**src/rtl/fetch_unit.sv**
```systemverilog
// Instruction-fetch stage: owns the PC, waits a fixed memory latency per fetch,
// captures the returned word into the IR and hands it to decode via valid/ack.
// Branch/jump redirects override everything and abort an in-flight fetch.
module fetch_unit #(
  parameter logic [31:0] RESET_PC = 32'h0000_0000,
  parameter int          MEM_LAT  = 1            // legal 1..16
) (
  input  logic        clk_i,
  input  logic        rst_ni,
  input  logic        fetch_en_i,
  input  logic        ir_ack_i,
  input  logic        redirect_valid_i,
  input  logic [31:0] redirect_pc_i,
  output logic [31:0] imem_addr_o,
  input  logic [31:0] imem_rdata_i,
  output logic [31:0] ir_o,
  output logic [31:0] ir_pc_o,
  output logic [31:0] pc_plus4_o,
  output logic        ir_valid_o,
  output logic        busy_o,
  output logic        misaligned_err_o
);

  typedef enum logic [1:0] {IDLE, WAIT, VALID} state_e;

  // Countdown start value: the capture happens on the cycle where cnt reaches 0.
  localparam logic [3:0] CNT_INIT = 4'(MEM_LAT - 1);

  state_e      state_q, state_d;
  logic [3:0]  cnt_q, cnt_d;
  logic [31:0] pc_q, pc_d;
  logic [31:0] ir_q, ir_d;
  logic [31:0] ir_pc_q, ir_pc_d;
  logic        ir_valid_q, ir_valid_d;
  logic        err_q, err_d;

  // State register; reset aborts any fetch immediately.
  always_ff @(posedge clk_i or negedge rst_ni) begin
    if (!rst_ni) begin
      state_q    <= IDLE;
      cnt_q      <= 4'd0;
      pc_q       <= RESET_PC;
      ir_q       <= 32'd0;
      ir_pc_q    <= 32'd0;
      ir_valid_q <= 1'b0;
      err_q      <= 1'b0;
    end else begin
      state_q    <= state_d;
      cnt_q      <= cnt_d;
      pc_q       <= pc_d;
      ir_q       <= ir_d;
      ir_pc_q    <= ir_pc_d;
      ir_valid_q <= ir_valid_d;
      err_q      <= err_d;
    end
  end

  // Next-state logic: redirect wins over every handshake, then the fetch FSM.
  always_comb begin
    state_d    = state_q;
    cnt_d      = cnt_q;
    pc_d       = pc_q;
    ir_d       = ir_q;
    ir_pc_d    = ir_pc_q;
    ir_valid_d = ir_valid_q;
    err_d      = err_q;

    if (redirect_valid_i) begin
      // Drop the low bits so the PC stays word aligned; flag the bad target.
      pc_d       = {redirect_pc_i[31:2], 2'b00};
      ir_valid_d = 1'b0;
      cnt_d      = 4'd0;
      state_d    = IDLE;
      if (redirect_pc_i[1:0] != 2'b00) begin
        err_d = 1'b1;
      end
    end else begin
      case (state_q)
        IDLE: begin
          if (fetch_en_i) begin
            state_d = WAIT;
            cnt_d   = CNT_INIT;
          end
        end
        WAIT: begin
          if (cnt_q != 4'd0) begin
            cnt_d = cnt_q - 4'd1;
          end else begin
            ir_d       = imem_rdata_i;
            ir_pc_d    = pc_q;
            pc_d       = pc_q + 32'd4;
            ir_valid_d = 1'b1;
            state_d    = VALID;
          end
        end
        VALID: begin
          // An unconsumed IR is never overwritten: fetch_en alone is ignored.
          if (ir_ack_i) begin
            ir_valid_d = 1'b0;
            if (fetch_en_i) begin
              state_d = WAIT;
              cnt_d   = CNT_INIT;
            end else begin
              state_d = IDLE;
            end
          end
        end
        default: begin
          state_d = IDLE;
        end
      endcase
    end
  end

  assign imem_addr_o      = pc_q;
  assign ir_o             = ir_q;
  assign ir_pc_o          = ir_pc_q;
  assign pc_plus4_o       = ir_pc_q + 32'd4;
  assign ir_valid_o       = ir_valid_q;
  assign busy_o           = (state_q == WAIT);
  assign misaligned_err_o = err_q;

endmodule

```
**config.mk**
```make
export PLATFORM = ihp-sg13g2
export DESIGN_NAME = fetch_unit
export DESIGN_NICKNAME = d
export VERILOG_FILES = /design/src/rtl/fetch_unit.sv
export SDC_FILE = /design/constraint.sdc
export NUM_CORES = 1
export LEC_CHECK = 0
export ABC_AREA = 1
export ABC_CLOCK_PERIOD_IN_PS = 3100
export BUFFER_PORTS_ARGS = -buffer_cell sg13g2_buf_4
export CAP_MARGIN = 20
export CORE_AREA = 18 18 178 181
export CTS_CLUSTER_DIAMETER = 150
export DETAILED_ROUTE_END_ITERATION = 12
export DIE_AREA = 0 0 196 199
export PLACE_DENSITY = 0.57
export SYNTH_ARGS = -nofsm -noshare
export SYNTH_HDL_FRONTEND = slang
export SYNTH_SLANG_ARGS = --single-unit
```
**constraint.sdc**
```tcl
create_clock -name clk_i -period 3.1 [get_ports clk_i]
set_input_delay 0.62 -clock clk_i [delete_from_list [all_inputs] [get_ports clk_i]]
set_output_delay 0.62 -clock clk_i [all_outputs]
set_load 0.02 [all_outputs]
```
Yosys cells after proc, flatten, opt, wreduce, memory -nomap -nowiden
Cells that the tools add are included.

operators by class
  add/subtract/negate cells = 3
  equality and inequality tests = 7
  muxes and demuxes = 18
  bitwise gates (word level) = 2
  reduce and logical (&&, ||, !) cells = 12

operators with widths
  operator                                                             count
  32-bit two-way mux                                                   3
  32-bit by 3-bit adder with 32-bit output (second input constant)     2
  4-bit two-way mux                                                    4
  4-bit case mux with 3 select lines                                   1
  3-bit AND reduction                                                  4
  3-bit != test (second input constant)                                3
  2-bit two-way mux                                                    4
  4-bit nonzero test                                                   2
  2-bit case mux with 3 select lines                                   1
  1-bit two-way mux                                                    4
  2-bit AND reduction                                                  2
  2-bit nonzero test                                                   2
  4-bit by 1-bit subtractor with 4-bit output (second input constant)  1
  3-bit by 2-bit != test with 1-bit output (second input constant)     1
  3-bit nonzero test                                                   1
  2-bit by 1-bit == test with 1-bit output (second input constant)     1
  2-bit == test (second input constant)                                1
  2-bit logical NOT                                                    1
  2-bit != test (second input constant)                                1
  1-bit NOT                                                            2
  1-bit case mux with 2 select lines                                   1

word-level totals
  flip-flop bits (word level) = 104
  output and inout port bits = 131
  logic and storage cells = 49

Logic depth before layout (Yosys ltp)
  depth after elaboration = 4
  gate-level depth with buffers = 27
  gate-level depth less buffers = 27

Worst setup path after synthesis
No wires, ideal clock.

  path kind = register to output
  from = register ir_pc_q[2], in the netlist ir_pc_o[2]
  to = output port pc_plus4_o[30]
  arrival time = 2462 ps
  setup slack = 18 ps
  stages on the path, launching flop included = 26
  buffers on the path = 0
  cells stage by stage = dfrbpq_1 nand2_2 nor2b_2 nand2_2 nor2_2 nand2_2 nor2b_2 nand2_2 nor2b_2 nand2_2 nor2b_2 nand2_2 nor2_1 nand2_2 nor2_2 nand2_2 nor2b_2 nand2_2 nor2b_2 nand3_1 nor2b_2 nand2_2 nor2b_2 nand3_1 nor3_2 xor2_1

on the way
  cells in the longest elaborated chain, start to end = 1

RTL lines
  element                                   RTL line  RTL
  start: declaration                        33        logic [31:0] ir_pc_q, ir_pc_d;
  start signal: assignment                  52        ir_pc_q <= ir_pc_d;
  32-bit by 3-bit adder with 32-bit output  118       assign pc_plus4_o = ir_pc_q + 32'd4;
  end: declaration                          18        output logic [31:0] pc_plus4_o,

Every way passes these cells.

Worst setup path after layout
  from = register ir_pc_q[3], in the netlist ir_pc_o[3]
  to = output port pc_plus4_o[31]

Same word-level chain as after synthesis.

==> results.py <==
metrics = {
    "outcome": {
        "status": "finished with violations",
        "violations": "max-fanout violations, negative setup slack",
    },
    "floorplanning": {
        "fp.dieW_microns": 196,
        "core_area_sq_mm": 0.0253,
        "nWellTaps": 0,
        "rows": 42,
        "pin_count": 200,
        "die_h_microns": 199,
        "die_area_sq_mm": 0.0390,
        "initial_core_util_pct": 35.6,
    },
    "sta": {
        "period_needed_ps": 3200,
        "relSlewSlack_pct": 85.7,
        "rsz0062_at_grt": "yes",
        "final-hold-violation-count": 0,
        "period_share_pct": 103,
        "clock.fmax_mhz": 313,
        "finClkSkew_ps": 5.00,
        "drv_fanout": 1,
        "finalSetupViolCount": 4,
        "worst_pin_slew_ps": 360,
        "slew_viol_final": 0,
        "setup_slack_ps": -99.0,
    },
    "logic_synthesis": {
        "yosys_warnings": 1,
        "ys.flop_type": "dfrbpq_1",
        "synth_common_cells": "dfrbpq_1, nand2_1, inv_1",
        "ys_seq_area_share_pct": 54.3,
        "synth_cells": 542,
        "avgSynthCellArea_sq_um": 16.6,
        "yosys.area.top_type_share_pct": 54.3,
        "synthMostInstantiatedCell": "dfrbpq_1",
        "synth_cell_types": 28,
        "ys_seq_elements": 100,
        "synth_area_leaders": "dfrbpq_1, nand2_1, mux2_1, nand3_1, nor2_1",
        "netlist_area_sq_mm": 0.00902,
        "yosysTopAreaCell": "dfrbpq_1",
    },
    "drt": {
        "vias": 4383,
        "drtIter0Drc": 134,
        "routed_wl_microns": 22300,
        "drt_pass1_iterations": 4,
        "post_drt_wl_per_cell_microns": 26.7,
        "drc_errors": 0,
        "ant_nets": 0,
        "vias_per_cell": 5.26,
    },
    "clock_network": {
        "numCtsBuffers": 17,
        "clk_pin_slew_ps": 30,
        "clk_latency_ps": 300,
        "clockBufferDepth": 2,
        "tritoncts": "done",
        "cts.htree.levels": 4,
        "root_buffer": "buf_8",
        "ctsHoldBuffers": 0,
        "cts.sinks": 100,
    },
    "power_and_ir_drop": {
        "p_sw_mw": 1.08,
        "seqPwrFrac_pct": 48.9,
        "power_leakage_nw": 860,
        "swShare_pct": 23.9,
        "peakVddDrop_v": 0.00529,
        "clock_power_share_pct": 26.0,
        "p_int_mw": 3.44,
        "pwr-share-comb_pct": 25.1,
        "p_per_area_mw_per_mm2": 345,
    },
    "cells_and_area": {
        "finish.instance_area_sq_mm": 0.0131,
        "drive_above_1_share_pct": 30.1,
        "syn2layout_area_growth_pct": 45.4,
        "diodes": 0,
        "num-nets-final": 892,
    },
    "grt": {
        "antenna_found_initial": 0,
        "grt_pass1_wl_microns": 33600,
        "grt_max_degree": 17,
        "grt_pass1_vias": 4780,
        "grt_use_total_pct": 7.67,
        "gr-total-overflow": 0,
    },
    "place": {
        "place_congestion": 0.565,
        "post-place-ws_ps": -19.3,
        "portBuffers": 193,
        "hpwl_microns": 18400,
        "place_area_sq_mm": 0.0120,
    },
    "critical_path": {
        "start_kind": "register",
        "cp_slowest_stage_delay_ps": 190,
        "cp_common_cell": "nand2_2",
        "worstPathMaxFanout": 4,
        "cp.arrival_ps": 2580,
        "cpMaxStageDelayCell": "dfrbpq_2",
        "crit_required_ps": 2480,
        "crit_path_end_kind": "output pin",
        "critPathKind": "reg2out",
    },
    "worst_hold_path": {
        "hold_path_class": "reg2reg",
    },
    "run": {
        "drv_cap": 0,
    },
}
[power by group through the flow]
stage	Sequential (mW)	Clock [mW]	Combinational [mW]
global placement	2.22	0	1.13
detailed placement	2.23	0	1.12
floorplan	2.34	0	0.358
finish	2.21	1.18	1.13
CTS	2.21	1.21	1.15
global route	2.24	1.25	1.22
[area by class of cell]
cell class / count / area, sq um
clock buffers: 17 / 749
clock inverters: 12 / 65.3
fillers: 1456 / 12200
inverters: 61 / 336
multi-input cells: 354 / 3550
flip-flops and latches: 100 / 4900
tie cells: 6 / 43.5
repair buffers: 283 / 3470
[through the flow]
step | util [%] | TNS (ps) | cells | total power [mW] | hold WS, ps
3_5_place_dp | 47.6 | -33.0 | 770 | 3.35 | 271
3_3_place_gp | 47.6 | 0 | 770 | 3.34 | 267
6_report | 51.8 | -284 | 833 | 4.52 | 276
4_1_cts | 51.5 | -792 | 822 | 4.57 | 278
5_1_grt | 51.8 | -1730 | 833 | 4.71 | 295
2_1_floorplan | - | 0 | 547 | 2.70 | 257
[cell families after synthesis]
group	synth area share, %
and+or+nand+nor	22.7
DFF	54.3
buffers and inverters	6.34
AOI/OAI and AO/OA	5.69
muxes	6.66
xor gates and xnor gates	4.18
other	0.0805
[registers in the layout, indices dropped and copies added (netlist names)]
| register | flops |
|---|---|
| ir_valid_o | 1 |
| cnt_q | 4 |
| ir_pc_o | 30 |
| imem_addr_o | 30 |
| state_q | 2 |
| ir_o | 32 |
| misaligned_err_o | 1 |
[worst paths after layout]
| kind | from | to | slack [ps] | cells past startpoint |
|---|---|---|---|---|
| min reg2reg | cnt_q[3]$_DFFE_PN0P_ | cnt_q[3]$_DFFE_PN0P_ | 280 | 1 |
| max in group asynchronous | rst_ni | ir_pc_o[22]$_DFFE_PN0P_ | 1780 | 4 |
| min in group asynchronous | rst_ni | ir_o[10]$_DFFE_PN0P_ | 530 | 1 |
| min | cnt_q[3]$_DFFE_PN0P_ | cnt_q[3]$_DFFE_PN0P_ | 280 | 1 |
| max | ir_pc_o[3]$_DFFE_PN0P_ | pc_plus4_o[31] | -100 | 28 |
| max reg2reg | imem_addr_o[3]$_DFFE_PN0P_ | imem_addr_o[31]$_DFFE_PN0P_ | 340 | 18 |
[what timing repair did]
item,in CTS,in global routing
resized for setup,2,4
endpoints found under the setup margin,5,10
pin swaps,3,6
setup buffers,23,12
[metal layers]
layer | part of all wire [%] | routed length [microns] | GRT usage, %
Metal3 | 46 | 10300 | 12.9
Metal4 | 0.85 | 189 | 0
Metal2 | 53 | 11800 | 18.4
Metal5 | 0 | 0 | 0
[worst max-delay path: cells and delay by family, from the launching register on]
kind                   cells  cell delay (ps)
and+or+nand+nor           26             1870
buffers and inverters      2              210
DFF                        1              190
[layout by cell type, fill, tap and decap left out]
cell / instances
buf_4: 192
dfrbpq_1: 98
nand2_1: 92
buf_1: 87
inv_1: 71
nand3_1: 55
nor2_1: 47
mux2_1: 32
a21oi_1: 31
o21ai_1: 16
buf_16: 16
nand2_2: 14
xnor2_1: 13
xor2_1: 13
nor2b_2: 9
nor3_2: 7
tielo: 6
nand2b_1: 5
nand4_1: 4
nor2_2: 3
nor2b_1: 3
a22oi_1: 3
buf_2: 3
inv_2: 2
a221oi_1: 2
a21o_1: 2
buf_8: 2
dfrbpq_2: 2
mux2_2: 1
nor3_1: 1
nor4_1: 1
Note: power is estimated with default switching activity, not from simulation.
